--- src/rtl/freq_meter_pkg.sv ---
// Shared types and default sizing for the frequency meter.
// Holds the FSM state enum and default gate/count widths.
package freq_meter_pkg;

  typedef enum logic [1:0] {
    IDLE = 2'd0,
    GATE = 2'd1,
    DONE = 2'd2
  } state_t;

  localparam int GATE_CYCLES_DEF = 1000;
  localparam int CNT_W_DEF       = 16;

endpackage

--- src/rtl/sync_edge.sv ---
// 2-flop synchronizer plus rising-edge detector; pulse is 1 clk wide.
// Ports: clk, rst (async active-low), d (async input), pulse (output).
module sync_edge (
  input  logic clk,
  input  logic rst,
  input  logic d,
  output logic pulse
);

  logic s1, s2, s3;
  logic v1, v2, v3;

  // v* track which stages hold sampled data since reset, so a
  // signal already high at release is not mistaken for an edge.
  always_ff @(posedge clk or negedge rst) begin
    if (!rst) begin
      s1 <= 1'b0;
      s2 <= 1'b0;
      s3 <= 1'b0;
      v1 <= 1'b0;
      v2 <= 1'b0;
      v3 <= 1'b0;
    end else begin
      s1 <= d;
      s2 <= s1;
      s3 <= s2;
      v1 <= 1'b1;
      v2 <= v1;
      v3 <= v2;
    end
  end

  assign pulse = v3 & s2 & ~s3;

endmodule

--- src/rtl/freq_meter.sv ---
// Gated edge counter: counts sig_in rising edges over GATE_CYCLES clks.
// Ports: clk, rst (async low), sig_in, start, ack -> count, valid, busy, ovf.
// Define FREQ_METER_CONTINUOUS_EN to restart the gate on ack.
module freq_meter
  import freq_meter_pkg::*;
#(
  parameter int GATE_CYCLES = GATE_CYCLES_DEF,
  parameter int CNT_W       = CNT_W_DEF
) (
  input  logic             clk,
  input  logic             rst,
  input  logic             sig_in,
  input  logic             start,
  input  logic             ack,
  output logic [CNT_W-1:0] count,
  output logic             valid,
  output logic             busy,
  output logic             ovf
);

  localparam int TW = $clog2(GATE_CYCLES);
  localparam logic [TW-1:0] TLOAD = TW'(GATE_CYCLES - 1);

  state_t state, state_n;
  logic [TW-1:0] timer, timer_n;
  logic [CNT_W-1:0] wcnt, wcnt_n;
  logic [CNT_W-1:0] cnt_q, cnt_n;
  logic wovf, wovf_n;
  logic ovf_q, ovf_n;
  logic edge_p;

  sync_edge u_sync (
    .clk   (clk),
    .rst   (rst),
    .d     (sig_in),
    .pulse (edge_p)
  );

  always_ff @(posedge clk or negedge rst) begin
    if (!rst) begin
      state <= IDLE;
      timer <= '0;
      wcnt  <= '0;
      wovf  <= 1'b0;
      cnt_q <= '0;
      ovf_q <= 1'b0;
    end else begin
      state <= state_n;
      timer <= timer_n;
      wcnt  <= wcnt_n;
      wovf  <= wovf_n;
      cnt_q <= cnt_n;
      ovf_q <= ovf_n;
    end
  end

  always_comb begin
    state_n = state;
    timer_n = timer;
    wcnt_n  = wcnt;
    wovf_n  = wovf;
    cnt_n   = cnt_q;
    ovf_n   = ovf_q;
    unique case (state)
      IDLE: begin
        if (start) begin
          state_n = GATE;
          timer_n = TLOAD;
          wcnt_n  = '0;
          wovf_n  = 1'b0;
        end
      end
      GATE: begin
        if (edge_p) begin
          if (&wcnt) wovf_n = 1'b1;
          else       wcnt_n = wcnt + 1'b1;
        end
        // Latch the updated values so an edge in the last cycle counts.
        if (timer == '0) begin
          state_n = DONE;
          cnt_n   = wcnt_n;
          ovf_n   = wovf_n;
        end else begin
          timer_n = timer - 1'b1;
        end
      end
      DONE: begin
        if (ack) begin
`ifdef FREQ_METER_CONTINUOUS_EN
          state_n = GATE;
          timer_n = TLOAD;
          wcnt_n  = '0;
          wovf_n  = 1'b0;
`else
          state_n = IDLE;
`endif
        end
      end
      default: state_n = IDLE;
    endcase
  end

  assign count = cnt_q;
  assign ovf   = ovf_q;
  assign valid = (state == DONE);
  assign busy  = (state == GATE);

endmodule

--- config.mk ---
export PLATFORM = asap7
export DESIGN_NAME = freq_meter
export DESIGN_NICKNAME = d
export VERILOG_FILES = /design/src/rtl/freq_meter_pkg.sv /design/src/rtl/sync_edge.sv /design/src/rtl/freq_meter.sv
export SDC_FILE = /design/constraint.sdc
export NUM_CORES = 1
export LEC_CHECK = 0
export ABC_AREA = 1
export BUFFER_PORTS_ARGS = -buffer_cell BUFx2_ASAP7_75t_R
export CORE_ASPECT_RATIO = 1.1
export CORE_MARGIN = 2.5
export CORE_UTILIZATION = 50
export CORNER = WC
export CTS_CLUSTER_SIZE = 8
export DETAILED_ROUTE_END_ITERATION = 10
export GPL_TIMING_DRIVEN = 1
export PLACE_DENSITY = 0.7
export REMOVE_ABC_BUFFERS = 1
export SETUP_SLACK_MARGIN = 5.0
export SYNTH_ARGS = -nofsm -noshare
export SYNTH_HDL_FRONTEND = slang
export SYNTH_SLANG_ARGS = --single-unit
--- constraint.sdc ---
# times in ps, capacitances in fF
create_clock -name clk -period 530 [get_ports clk]
set_input_delay 0 -clock clk [delete_from_list [all_inputs] [get_ports clk]]
set_output_delay 0 -clock clk [all_outputs]
set_load 5 [all_outputs]
==> impl_metrics.prom, run 1 <==
# TYPE chip_impl_metric gauge
chip_impl_info{name="outcome",value="finished with violations"} 1
chip_impl_info{name="violations",value="hold timing"} 1
chip_impl_metric{name="max_slew.worst_pin.slew",unit="ps"} 220
chip_impl_metric{name="first_iter_violations",unit=""} 55
chip_impl_metric{name="crit_fanout",unit=""} 10
chip_impl_metric{name="slew_viol_final",unit=""} 0
chip_impl_metric{name="gpl.final_weighted_congestion",unit=""} 0.543
chip_impl_metric{name="power_leakage",unit="nW"} 609
chip_impl_metric{name="routed_wire_length_per_instance",unit="um"} 1.62
chip_impl_metric{name="num_io_pins",unit=""} 24
chip_impl_metric{name="syn_area",unit="um2"} 48.1
chip_impl_metric{name="placedInstanceArea",unit="um2"} 53.9
chip_impl_metric{name="finalSetupViolCount",unit=""} 0
chip_impl_metric{name="finalSetupTns",unit="ps"} 0
chip_impl_metric{name="yosys_register_bits",unit=""} 52
chip_impl_info{name="clock_tree_from_tritoncts",value="done"} 1
chip_impl_info{name="worstSetupEndpointType",value="output pin"} 1
chip_impl_metric{name="final.fill_count",unit=""} 540
chip_impl_metric{name="vias_in_the_first_global_route",unit=""} 2932
chip_impl_info{name="cts_root_buffer",value="BUFx2_ASAP7_75t_R"} 1
chip_impl_metric{name="hold_viol_final",unit=""} 4
chip_impl_info{name="yosys-top-cells-area",value="DFFASRHQNx1_ASAP7_75t_R 41%, OAI21x1_ASAP7_75t_R 12%, NAND2x1_ASAP7_75t_R 7.6%, NOR2x1_ASAP7_75t_R 6.0%, INVx1_ASAP7_75t_R 5.2%"} 1
chip_impl_metric{name="final_core_util",unit="%"} 60.1
chip_impl_metric{name="ys_seq_area_share",unit="%"} 41.0
chip_impl_metric{name="synthesis.area_per_instance",unit="um2"} 0.140
chip_impl_metric{name="num_antenna_cells",unit=""} 0
chip_impl_info{name="timing.rr.end",value="count[4]$_DFFE_PN0P_"} 1
chip_impl_metric{name="core_region_area",unit="um2"} 92.8
chip_impl_info{name="unrepaired_setup_endpoints_after_global_routing",value="no"} 1
chip_impl_metric{name="clk_path_buf_depth",unit=""} 2
chip_impl_metric{name="fmax",unit="MHz"} 2040
chip_impl_metric{name="place.detailed.hpwl",unit="um"} 650
chip_impl_info{name="cell_type_contributing_the_most_total_cell_area_after_synthesis",value="DFFASRHQNx1_ASAP7_75t_R"} 1
chip_impl_info{name="yosys.cell_count.top_type",value="INVx1_ASAP7_75t_R"} 1
chip_impl_metric{name="ant_nets",unit=""} 0
chip_impl_info{name="min_path_type",value="in2async"} 1
chip_impl_metric{name="yosys.cell_types.count",unit=""} 28
chip_impl_metric{name="floorplan.initialDensity",unit="%"} 51.8
chip_impl_metric{name="worst_setup_slack_for_register_to_register_paths",unit="ps"} 71
chip_impl_metric{name="max_cap_violations",unit=""} 0
chip_impl_metric{name="cp.required",unit="ps"} 530
chip_impl_metric{name="timing.final.crit_period",unit="ps"} 490
chip_impl_metric{name="timing.max_slew.rel_slack",unit="%"} 31.4
chip_impl_metric{name="proportion_of_register_bits_with_asynchronous_set_or_reset_after_synthesis",unit="%"} 100
chip_impl_metric{name="netlist.area_leader.share",unit="%"} 41.0
chip_impl_metric{name="grt.overflow.total",unit=""} 0
chip_impl_info{name="crit_type",value="reg2out"} 1
chip_impl_metric{name="die_height",unit="um"} 15.3
chip_impl_metric{name="reg2reg_depth",unit=""} 6
chip_impl_info{name="grt.busiest_layer",value="M3"} 1
chip_impl_metric{name="avgViaCountPerCell",unit=""} 5.87
chip_impl_metric{name="total_power",unit="W"} 0.000174
chip_impl_metric{name="ir_worst_vdd",unit="V"} 0.00127
chip_impl_metric{name="grt_resource_usage_total",unit="%"} 4.82
chip_impl_metric{name="fin_hold_ws",unit="ps"} -0.220
chip_impl_metric{name="drt_wl_total",unit="um"} 831
chip_impl_metric{name="cts_sinks",unit=""} 52
chip_impl_metric{name="synth.yosys.warnings",unit=""} 1
chip_impl_metric{name="grt_start_max_net_pins",unit=""} 33
chip_impl_metric{name="m3_usage",unit="%"} 11.0
chip_impl_metric{name="placement.io_buffers",unit=""} 23
chip_impl_info{name="synth_ff_type",value="DFFASRHQNx1_ASAP7_75t_R"} 1
chip_impl_metric{name="num_rows",unit=""} 37
chip_impl_metric{name="skew",unit="ps"} 10.4
chip_impl_metric{name="clk-insertion-delay-late",unit="ps"} 89
chip_impl_metric{name="first_pass_iters",unit=""} 4
chip_impl_metric{name="clock_tree.htree_level_count",unit=""} 2
chip_impl_metric{name="floorplan.die.width",unit="um"} 14.3
chip_impl_metric{name="vias",unit=""} 3018
chip_impl_metric{name="drive_above_1_share",unit="%"} 21.1
chip_impl_info{name="reg2reg_from",value="timer[6]$_DFFE_PN0P_"} 1
chip_impl_metric{name="critical_path_arrival",unit="ps"} 490
chip_impl_info{name="synth.top_cells.by_count",value="57 x INVx1_ASAP7_75t_R, 52 x DFFASRHQNx1_ASAP7_75t_R, 51 x OAI21x1_ASAP7_75t_R"} 1
chip_impl_metric{name="dieArea",unit="um2"} 219
chip_impl_metric{name="power.density",unit="nW/um2"} 3130
chip_impl_info{name="cp-startpoint",value="state[1]$_DFFE_PN0P_"} 1
chip_impl_metric{name="fin_area",unit="um2"} 55.8
chip_impl_metric{name="post_cts_setup_buffer_count",unit=""} 0
chip_impl_metric{name="globalRoutem2Util",unit="%"} 9.57
chip_impl_metric{name="final_min_period_over_clock_period",unit="%"} 92.5
chip_impl_metric{name="numCtsBuffers",unit=""} 5
chip_impl_metric{name="remaining_drc_errors",unit=""} 0
chip_impl_metric{name="syn-instance-count",unit=""} 343
chip_impl_metric{name="worst_setup_hold_path_clk_slew",unit="ps"} 72
chip_impl_metric{name="wire_length_of_the_first_global_routing_pass",unit="um"} 1400
chip_impl_info{name="cp-start-kind",value="flop"} 1
chip_impl_metric{name="area_growth_syn_to_layout",unit="%"} 16.0
chip_impl_metric{name="final_nets",unit=""} 444
chip_impl_metric{name="use_m4",unit="%"} 1.44
-- where the power goes --
group / total, W / switching [W] / leakage [nW] / internal, W
Clock: 0.0000466 / 0.0000284 / 12.4 / 0.0000183
Sequential: 0.0000816 / 0.00000785 / 123 / 0.0000736
Combinational: 0.0000461 / 0.0000280 / 475 / 0.0000176
Total: 0.000174 / 0.0000642 / 609 / 0.000109
-- worst max-delay path, cell delays in order (launching register included) --
cell and delay, ps:
DFFASRHQNx1_ASAP7_75t_R 125, BUFx2_ASAP7_75t_R 53, NAND2x1_ASAP7_75t_R 52, INVx2_ASAP7_75t_R 57, BUFx2_ASAP7_75t_R 62, BUFx2_ASAP7_75t_R 51
-- stage by stage --
step	worst slack (ps)	hold slack [ps]	instances
5_1_grt	12.7	0.475	514
3_3_place_gp	85.5	6.86	491
6_report	39.5	-0.220	514
4_1_cts	34.3	0.544	513
3_5_place_dp	72.5	6.96	491
2_1_floorplan	-186	-28.2	385
-- how the worst max path moves through the flow --
stage	to	slack [ps]	depth (start not counted)
floorplan	count[3]$_DFFE_PN0P_	-186	5
global placement	count[4]$_DFFE_PN0P_	85	6
detailed placement	count[4]$_DFFE_PN0P_	73	6
CTS	busy	34	5
global route	busy	13	5
finish	busy	40	5
-- layout by cell type, fill, tap and decap left out, types with 5 or more instances in the layout --
master,synthesis,final
DFFASRHQNx1_ASAP7_75t_R,52,52
NOR3x1_ASAP7_75t_R,5,5
INVx1_ASAP7_75t_R,57,57
TIEHIx1_ASAP7_75t_R,1,53
OAI21x1_ASAP7_75t_R,51,51
AND3x1_ASAP7_75t_R,7,7
NAND3x1_ASAP7_75t_R,15,15
NOR2x1_ASAP7_75t_R,33,33
AND2x2_ASAP7_75t_R,9,9
AOI21x1_ASAP7_75t_R,15,15
NAND2x2_ASAP7_75t_R,8,8
NOR2x2_ASAP7_75t_R,5,5
NAND2x1_ASAP7_75t_R,42,42
BUFx2_ASAP7_75t_R,4,51
XOR2x2_ASAP7_75t_R,8,8
AO21x1_ASAP7_75t_R,14,14
-- area by class of cell --
cell class	instances	area [um2]	area share, %
clock buffers	7	0.714	1.28
clock inverters	1	0.0729	0.131
inverters	59	2.62	4.71
multi-input cells	221	24.7	44.3
flip-flops and latches	52	19.7	35.3
well taps	74	2.16	3.87
tie cells	53	2.32	4.16
repair buffers	47	3.44	6.17
-- what timing repair did --
item | in CTS | in global routing
endpoints found under the setup margin | 0 | 0
hold endpoints to repair | 44 | 1
hold buffers | 14 | 1
gates resized for setup | 0 | 0
-- logic make-up after synthesis --
logic type,synth area share (%)
and+or+nand+nor,28.8
AOI/OAI and AO/OA,20.0
buffers and inverters,7.46
DFF,41.0
xor gates and xnor gates,2.67
other,0.0910
-- routing by layer --
| metal | part of all wire (%) | routed length [um] |
|---|---|---|
| M4 | 4.9 | 41 |
| M2 | 36 | 300 |
| M6 | 0 | 0 |
| M5 | 2.2 | 18 |
| M3 | 57 | 471 |
| M7 | 0 | 0 |
-- registers in the layout, summed over array words and instances (netlist names) --
| signal | cells |
|---|---|
| count | 16 |
| ovf | 1 |
| state | 2 |
| timer | 10 |
| u_sync.s1 | 1 |
| u_sync.s2 | 1 |
| u_sync.s3 | 1 |
| u_sync.v1 | 1 |
| u_sync.v2 | 1 |
| u_sync.v3 | 1 |
| wcnt | 16 |
| wovf | 1 |
No activity file was read; power rests on OpenSTA's default activity.
==> run 2: changes to the inputs <==
--- a/config.mk
+++ b/config.mk
@@ -6,11 +6,12 @@
 export NUM_CORES = 1
 export LEC_CHECK = 0
 export ABC_AREA = 1
-export BUFFER_PORTS_ARGS = -buffer_cell BUFx2_ASAP7_75t_R
+export BUFFER_PORTS_ARGS = -buffer_cell BUFx4_ASAP7_75t_R
 export CORE_ASPECT_RATIO = 1.1
 export CORE_MARGIN = 2.5
 export CORE_UTILIZATION = 50
 export CORNER = WC
+export CTS_CLUSTER_DIAMETER = 5
 export CTS_CLUSTER_SIZE = 8
 export DETAILED_ROUTE_END_ITERATION = 10
 export GPL_TIMING_DRIVEN = 1
==> impl_metrics.prom, run 2 (synthesized netlist as in run 1, its figures left out) <==
# TYPE chip_impl_metric gauge
chip_impl_info{name="outcome",value="completed"} 1
chip_impl_info{name="path_cells",value="BUFx2 > NAND2x1 > INVx2 > BUFx2 > BUFx4"} 1
chip_impl_metric{name="num_rows",unit=""} 37
chip_impl_metric{name="vias_in_the_first_global_route",unit=""} 2882
chip_impl_info{name="grt.busiest_layer",value="M3"} 1
chip_impl_info{name="unrepaired_setup_endpoints_after_global_routing",value="no"} 1
chip_impl_metric{name="wire_length_of_the_first_global_routing_pass",unit="um"} 1380
chip_impl_metric{name="worst_path_largest_cell_delay",unit="ps"} 128
chip_impl_metric{name="ir_worst_vdd",unit="V"} 0.00149
chip_impl_info{name="worstSetupEndpointType",value="output pin"} 1
chip_impl_metric{name="pre_cts_ws",unit="ps"} 77.4
chip_impl_info{name="cts_root_buffer",value="BUFx2_ASAP7_75t_R"} 1
chip_impl_info{name="critical_path.slowest_cell",value="DFFASRHQNx1_ASAP7_75t_R"} 1
chip_impl_metric{name="avgViaCountPerCell",unit=""} 5.82
chip_impl_metric{name="numCtsBuffers",unit=""} 5
chip_impl_metric{name="grt_resource_usage_total",unit="%"} 4.74
chip_impl_metric{name="dr_wl_m4",unit="um"} 47
chip_impl_info{name="critPathMostFrequentCell",value="BUFx2_ASAP7_75t_R"} 1
chip_impl_metric{name="clk_path_buf_depth",unit=""} 2
chip_impl_metric{name="timing.max_slew.rel_slack",unit="%"} 36.9
chip_impl_metric{name="drive_above_1_share",unit="%"} 20.4
chip_impl_info{name="min_path_type",value="in2async"} 1
chip_impl_metric{name="grt_start_max_net_pins",unit=""} 53
chip_impl_metric{name="clock_tree.htree_level_count",unit=""} 2
chip_impl_info{name="layout_commonest_cell",value="INVx1_ASAP7_75t_R"} 1
chip_impl_info{name="clock_tree_from_tritoncts",value="done"} 1
chip_impl_metric{name="power_leakage",unit="nW"} 644
chip_impl_metric{name="floorplan.initialDensity",unit="%"} 51.8
chip_impl_metric{name="worst_setup_hold_path_clk_slew",unit="ps"} 75
chip_impl_metric{name="first_pass_iters",unit=""} 2
chip_impl_metric{name="placement.io_buffers",unit=""} 23
chip_impl_metric{name="gpl.final_weighted_congestion",unit=""} 0.544
chip_impl_metric{name="num_antenna_cells",unit=""} 0
chip_impl_metric{name="floorplan.die.width",unit="um"} 14.3
chip_impl_metric{name="core_region_area",unit="um2"} 92.8
chip_impl_metric{name="crit_fanout",unit=""} 10
chip_impl_metric{name="cp.required",unit="ps"} 530
chip_impl_info{name="final_cell_mix",value="57 x INVx1_ASAP7_75t_R, 53 x TIEHIx1_ASAP7_75t_R, 52 x DFFASRHQNx1_ASAP7_75t_R, 51 x OAI21x1_ASAP7_75t_R, 42 x NAND2x1_ASAP7_75t_R"} 1
chip_impl_metric{name="hold_viol_final",unit=""} 0
chip_impl_metric{name="cts_sinks",unit=""} 52
chip_impl_metric{name="vias",unit=""} 2968
chip_impl_metric{name="wirelength_m2",unit="um"} 293
chip_impl_metric{name="dieArea",unit="um2"} 219
chip_impl_metric{name="grt.overflow.total",unit=""} 0
chip_impl_metric{name="remaining_drc_errors",unit=""} 0
chip_impl_metric{name="globalRoutem2Util",unit="%"} 9.51
chip_impl_info{name="cp-start-kind",value="flop"} 1
chip_impl_metric{name="worst_slack",unit="ps"} 31.7
chip_impl_metric{name="fmax",unit="MHz"} 2010
chip_impl_metric{name="num_io_pins",unit=""} 24
chip_impl_metric{name="use_m4",unit="%"} 1.39
chip_impl_info{name="crit_type",value="reg2out"} 1
chip_impl_metric{name="ant_nets",unit=""} 0
chip_impl_metric{name="timing.final.crit_period",unit="ps"} 498
chip_impl_metric{name="slew_viol_final",unit=""} 0
chip_impl_metric{name="critical_path_arrival",unit="ps"} 498
chip_impl_metric{name="skew",unit="ps"} 10.3
chip_impl_metric{name="final_min_period_over_clock_period",unit="%"} 94.0
chip_impl_metric{name="drt_wl_total",unit="um"} 811
chip_impl_metric{name="wl_m3",unit="um"} 450
chip_impl_metric{name="power.density",unit="nW/um2"} 3080
chip_impl_metric{name="place.detailed.hpwl",unit="um"} 631
chip_impl_metric{name="final_nets",unit=""} 440
chip_impl_metric{name="m3_usage",unit="%"} 10.7
chip_impl_metric{name="max_cap_violations",unit=""} 0
chip_impl_metric{name="clk-insertion-delay-late",unit="ps"} 90
chip_impl_metric{name="max_slew.worst_pin.slew",unit="ps"} 202
chip_impl_metric{name="die_height",unit="um"} 15.3
chip_impl_metric{name="finalSetupViolCount",unit=""} 0
chip_impl_metric{name="routed_wire_length_per_instance",unit="um"} 1.59
chip_impl_metric{name="area_growth_syn_to_layout",unit="%"} 16.9
chip_impl_metric{name="first_iter_violations",unit=""} 72
chip_impl_metric{name="final_core_util",unit="%"} 60.6
run 2: cell types whose count changed in the layout (fill, tap and decap cells not counted), sizes merged:
cell / delta
BUF: -5
INV: +1
run 2: worst paths after layout:
kind / start / end / slack [ps] / cells after the start
max reg2reg: timer[6]$_DFFE_PN0P_ / count[4]$_DFFE_PN0P_ / 71 / 6
min reg2reg: u_sync.v2$_DFF_PN0_ / u_sync.v3$_DFF_PN0_ / 65 / 1
max in group asynchronous: rst / timer[5]$_DFFE_PN0P_ / 476 / 5
min in group clk: sig_in / u_sync.s1$_DFF_PN0_ / 12 / 5
min: rst / wcnt[15]$_DFFE_PN0P_ / 7 / 5
max: state[1]$_DFFE_PN0P_ / busy / 32 / 5
run 2: metrics by stage:
step           instances  instance area, um2  power [W]  hold slack, ps  TNS, ps
3_3_place_gp         490                54.5   0.000128            18.6        0
5_1_grt              510                56.2   0.000181            1.04        0
3_5_place_dp         490                54.5   0.000129            18.7        0
4_1_cts              510                56.2   0.000175            4.53        0
2_1_floorplan        385                49.4   0.000122           -28.2    -2861
6_report             510                56.2   0.000173            6.89        0
run 2: metal layers:
| metal | part of all wire [%] | up-vias |
|---|---|---|
| M1 | - | 1206 |
| M2 | 36 | 1644 |
| M3 | 55 | 94 |
| M4 | 5.8 | 24 |
| M5 | 2.3 | 0 |
| M6 | 0 | 0 |
| M7 | 0 | - |
run 2: repair_timing:
| item | 4_1_cts | 5_1_grt |
|---|---|---|
| endpoints found under the setup margin | 0 | 0 |
| setup buffers | 0 | 0 |
| hold buffers | 12 | 0 |
| hold endpoints to repair | 64 | 0 |
run 2: power breakdown:
group,switching [W],internal [W],leakage (nW)
Sequential,0.00000796,0.0000736,123
Combinational,0.0000279,0.0000178,510
Clock,0.0000296,0.0000155,11.4
Total,0.0000655,0.000107,644
run 2: worst max-delay path: cells and delay by family, from the launching register on:
family	cells	cell delay [ps]
simple gates	1	49
flops	1	128
buf+inv	4	228
run 2: area by class of cell:
type | instances | area [um2]
clock inverters | 2 | 0.160
clock buffers | 6 | 0.569
well taps | 74 | 2.16
fillers | 513 | 36.6
tie cells | 53 | 2.32
inverters | 59 | 2.62
repair buffers | 43 | 3.92
flip-flops and latches | 52 | 19.7
multi-input cells | 221 | 24.7
==> run 3: changes to the inputs <==
--- a/config.mk
+++ b/config.mk
@@ -9,13 +9,12 @@
 export BUFFER_PORTS_ARGS = -buffer_cell BUFx4_ASAP7_75t_R
 export CORE_ASPECT_RATIO = 1.1
 export CORE_MARGIN = 2.5
-export CORE_UTILIZATION = 50
+export CORE_UTILIZATION = 35
 export CORNER = WC
 export CTS_CLUSTER_DIAMETER = 5
 export CTS_CLUSTER_SIZE = 8
 export DETAILED_ROUTE_END_ITERATION = 10
 export GPL_TIMING_DRIVEN = 1
-export PLACE_DENSITY = 0.7
 export REMOVE_ABC_BUFFERS = 1
 export SETUP_SLACK_MARGIN = 5.0
 export SYNTH_ARGS = -nofsm -noshare
==> impl_metrics.prom, run 3 (synthesized netlist as in run 1, its figures left out) <==
# TYPE chip_impl_metric gauge
chip_impl_metric{name="power_leakage",unit="nW"} 646
chip_impl_metric{name="worst_setup_hold_path_clk_slew",unit="ps"} 43
chip_impl_metric{name="place.detailed.hpwl",unit="um"} 646
chip_impl_metric{name="power.switching_fraction",unit="%"} 34.8
chip_impl_metric{name="hold_depth",unit=""} 6
chip_impl_metric{name="wire_length_of_the_first_global_routing_pass",unit="um"} 1450
chip_impl_metric{name="max_slew.worst_pin.slew",unit="ps"} 206
chip_impl_info{name="outcome",value="completed"} 1
chip_impl_metric{name="power_report.internal_total",unit="W"} 0.000122
chip_impl_metric{name="worst_path_largest_cell_delay",unit="ps"} 141
chip_impl_metric{name="clock_power_share",unit="%"} 32.2
chip_impl_info{name="critical_path.slowest_cell",value="DFFASRHQNx1_ASAP7_75t_R"} 1
chip_impl_info{name="clock_tree_from_tritoncts",value="done"} 1
chip_impl_metric{name="area_growth_syn_to_layout",unit="%"} 17.9
chip_impl_metric{name="floorplan.die.width",unit="um"} 16.2
chip_impl_metric{name="routed_wire_length_per_instance",unit="um"} 1.70
chip_impl_metric{name="clk-insertion-delay-late",unit="ps"} 89
chip_impl_metric{name="die_height",unit="um"} 17.3
chip_impl_metric{name="floorplan.initialDensity",unit="%"} 36.4
chip_impl_metric{name="drive_above_1_share",unit="%"} 19.7
chip_impl_info{name="critical-path-top-delay-family",value="buffers and inverters"} 1
chip_impl_metric{name="num_rows",unit=""} 44
chip_impl_metric{name="seq_power_share",unit="%"} 43.4
chip_impl_metric{name="cp.buffers_inverters",unit=""} 3
chip_impl_metric{name="clock_tree.htree_level_count",unit=""} 2
chip_impl_info{name="cp-start-kind",value="flop"} 1
chip_impl_info{name="layout_commonest_cell",value="INVx1_ASAP7_75t_R"} 1
chip_impl_metric{name="placedInstanceArea",unit="um2"} 54.7
chip_impl_metric{name="critical_path_arrival",unit="ps"} 482
chip_impl_metric{name="drt_wl_total",unit="um"} 882
chip_impl_metric{name="skew",unit="ps"} 7.08
chip_impl_info{name="holdCritStartpoint",value="ack"} 1
chip_impl_metric{name="power.density",unit="nW/um2"} 3320
chip_impl_metric{name="slew_viol_final",unit=""} 0
chip_impl_metric{name="clk_path_buf_depth",unit=""} 2
chip_impl_metric{name="cts_sinks",unit=""} 52
chip_impl_metric{name="crit_fanout",unit=""} 10
chip_impl_metric{name="vias",unit=""} 3079
chip_impl_metric{name="grt_resource_usage_total",unit="%"} 4.00
chip_impl_metric{name="num_antenna_cells",unit=""} 0
chip_impl_info{name="path_cells",value="NAND2x1 > INVx2 > BUFx2 > BUFx4"} 1
chip_impl_metric{name="remaining_drc_errors",unit=""} 0
chip_impl_metric{name="reg2reg_depth",unit=""} 6
chip_impl_metric{name="numCtsBuffers",unit=""} 5
chip_impl_metric{name="grt.overflow.total",unit=""} 0
chip_impl_metric{name="final.fill_count",unit=""} 679
chip_impl_metric{name="ant_nets",unit=""} 0
chip_impl_metric{name="placement.io_buffers",unit=""} 23
chip_impl_metric{name="dieArea",unit="um2"} 280
chip_impl_metric{name="timing.final.crit_period",unit="ps"} 482
chip_impl_metric{name="first_iter_violations",unit=""} 39
chip_impl_metric{name="post_cts_setup_buffer_count",unit=""} 0
chip_impl_metric{name="fmax",unit="MHz"} 2070
chip_impl_info{name="final_cell_mix",value="57 x INVx1_ASAP7_75t_R, 53 x TIEHIx1_ASAP7_75t_R, 52 x DFFASRHQNx1_ASAP7_75t_R, 51 x OAI21x1_ASAP7_75t_R, 42 x NAND2x1_ASAP7_75t_R"} 1
chip_impl_metric{name="worst_setup_slack_for_register_to_register_paths",unit="ps"} 62
chip_impl_info{name="worstSetupEndpointType",value="output pin"} 1
chip_impl_info{name="unrepaired_setup_endpoints_after_global_routing",value="no"} 1
chip_impl_metric{name="gpl.final_weighted_congestion",unit=""} 0.516
chip_impl_info{name="reg2reg_from",value="state[1]$_DFFE_PN0P_"} 1
chip_impl_metric{name="first_pass_iters",unit=""} 4
chip_impl_metric{name="cp.required",unit="ps"} 530
chip_impl_info{name="cts_root_buffer",value="BUFx4_ASAP7_75t_R"} 1
chip_impl_metric{name="grt_start_max_net_pins",unit=""} 53
chip_impl_info{name="crit_type",value="reg2out"} 1
chip_impl_metric{name="hold_viol_final",unit=""} 0
chip_impl_metric{name="avgViaCountPerCell",unit=""} 5.92
chip_impl_info{name="min_to",value="state[1]$_DFFE_PN0P_"} 1
chip_impl_metric{name="vias_in_the_first_global_route",unit=""} 2878
chip_impl_info{name="min_path_type",value="in2reg"} 1
chip_impl_metric{name="core_region_area",unit="um2"} 132
chip_impl_metric{name="final_min_period_over_clock_period",unit="%"} 91.0
chip_impl_metric{name="final_nets",unit=""} 436
chip_impl_metric{name="fin_area",unit="um2"} 56.7
chip_impl_metric{name="max_cap_violations",unit=""} 0
chip_impl_metric{name="finalSetupViolCount",unit=""} 0
chip_impl_metric{name="p_sw",unit="W"} 0.0000656
chip_impl_metric{name="p_comb_share",unit="%"} 24.5
chip_impl_metric{name="timing.max_slew.rel_slack",unit="%"} 35.6
chip_impl_metric{name="ir_worst_vdd",unit="V"} 0.00174
chip_impl_metric{name="total_power",unit="W"} 0.000188
chip_impl_info{name="timing.rr.end",value="wcnt[6]$_DFFE_PN0P_"} 1
chip_impl_metric{name="num_io_pins",unit=""} 24
[run 3: cell types whose count changed in the layout (fill, tap and decap cells not counted)]
cell,delta
INVx3_ASAP7_75t_R,-1
BUFx8_ASAP7_75t_R,+1
INVx4_ASAP7_75t_R,-1
BUFx10_ASAP7_75t_R,+1
BUFx2_ASAP7_75t_R,-9
BUFx4_ASAP7_75t_R,+5
[run 3: worst max-delay path by stage]
stage / start / end / slack, ps / cells after the start
2_1_floorplan: state[1]$_DFFE_PN0P_ / count[3]$_DFFE_PN0P_ / -186 / 5
3_3_place_gp: state[1]$_DFFE_PN0P_ / wcnt[6]$_DFFE_PN0P_ / 67 / 6
6_report: state[1]$_DFFE_PN0P_ / busy / 48 / 4
4_1_cts: state[1]$_DFFE_PN0P_ / busy / 42 / 4
5_1_grt: state[1]$_DFFE_PN0P_ / busy / 28 / 4
3_5_place_dp: state[1]$_DFFE_PN0P_ / wcnt[8]$_DFFE_PN0P_ / 67 / 6
[run 3: layer usage]
layer	global-route usage [%]	share of wire [%]	wire [um]	vias up
M7	0	0	0	-
M2	8.67	41	363	1779
M1	-	-	-	1198
M4	1.80	5.8	51	16
M6	0	0	0	0
M5	0.712	1.4	12	0
M3	8.15	51	454	86
[run 3: power by group through the flow]
| stage | Combinational, W | Clock [W] | Sequential (W) |
|---|---|---|---|
| 2_1_floorplan | 0.0000394 | 0 | 0.0000829 |
| 4_1_cts | 0.0000465 | 0.0000622 | 0.0000817 |
| 6_report | 0.0000460 | 0.0000605 | 0.0000817 |
| 3_3_place_gp | 0.0000448 | 0 | 0.0000838 |
| 5_1_grt | 0.0000490 | 0.0000651 | 0.0000822 |
| 3_5_place_dp | 0.0000451 | 0 | 0.0000839 |
[run 3: cell type report]
cell class	count	area (um2)	area share (%)
Multi-Input combinational cell	221	24.7	43.6
Sequential cell	52	19.7	34.8
Timing Repair Buffer	39	3.63	6.41
Inverter	59	2.62	4.63
Tap cell	88	2.57	4.53
Tie cell	53	2.32	4.09
Clock buffer	8	1.09	1.93
[run 3: what timing repair did]
action                     in CTS  in global routing
setup endpoints to repair       0                  0
hold buffers                   11                  0
hold endpoints to repair       57                  0
[run 3: worst register-to-register path: stages, from the launching register on]
cell and delay (ps):
DFFASRHQNx1_ASAP7_75t_R 137, INVx1_ASAP7_75t_R 36, OR3x1_ASAP7_75t_R 69, NAND2x1_ASAP7_75t_R 80, BUFx2_ASAP7_75t_R 76, NAND2x1_ASAP7_75t_R 25, OAI21x1_ASAP7_75t_R 14
[run 3: through the flow]
stage | utilization [%] | setup TNS (ps) | worst slack, ps | hold slack, ps | cells
6_report | 42.9 | 0 | 47.8 | 7.63 | 520
3_5_place_dp | 41.4 | 0 | 67.4 | 18.6 | 501
5_1_grt | 42.9 | 0 | 28.1 | 2.75 | 520
4_1_cts | 42.9 | 0 | 42.3 | 4.85 | 520
3_3_place_gp | 41.4 | 0 | 67.3 | 18.6 | 501
2_1_floorplan | - | -2861 | -186 | -28.2 | 385
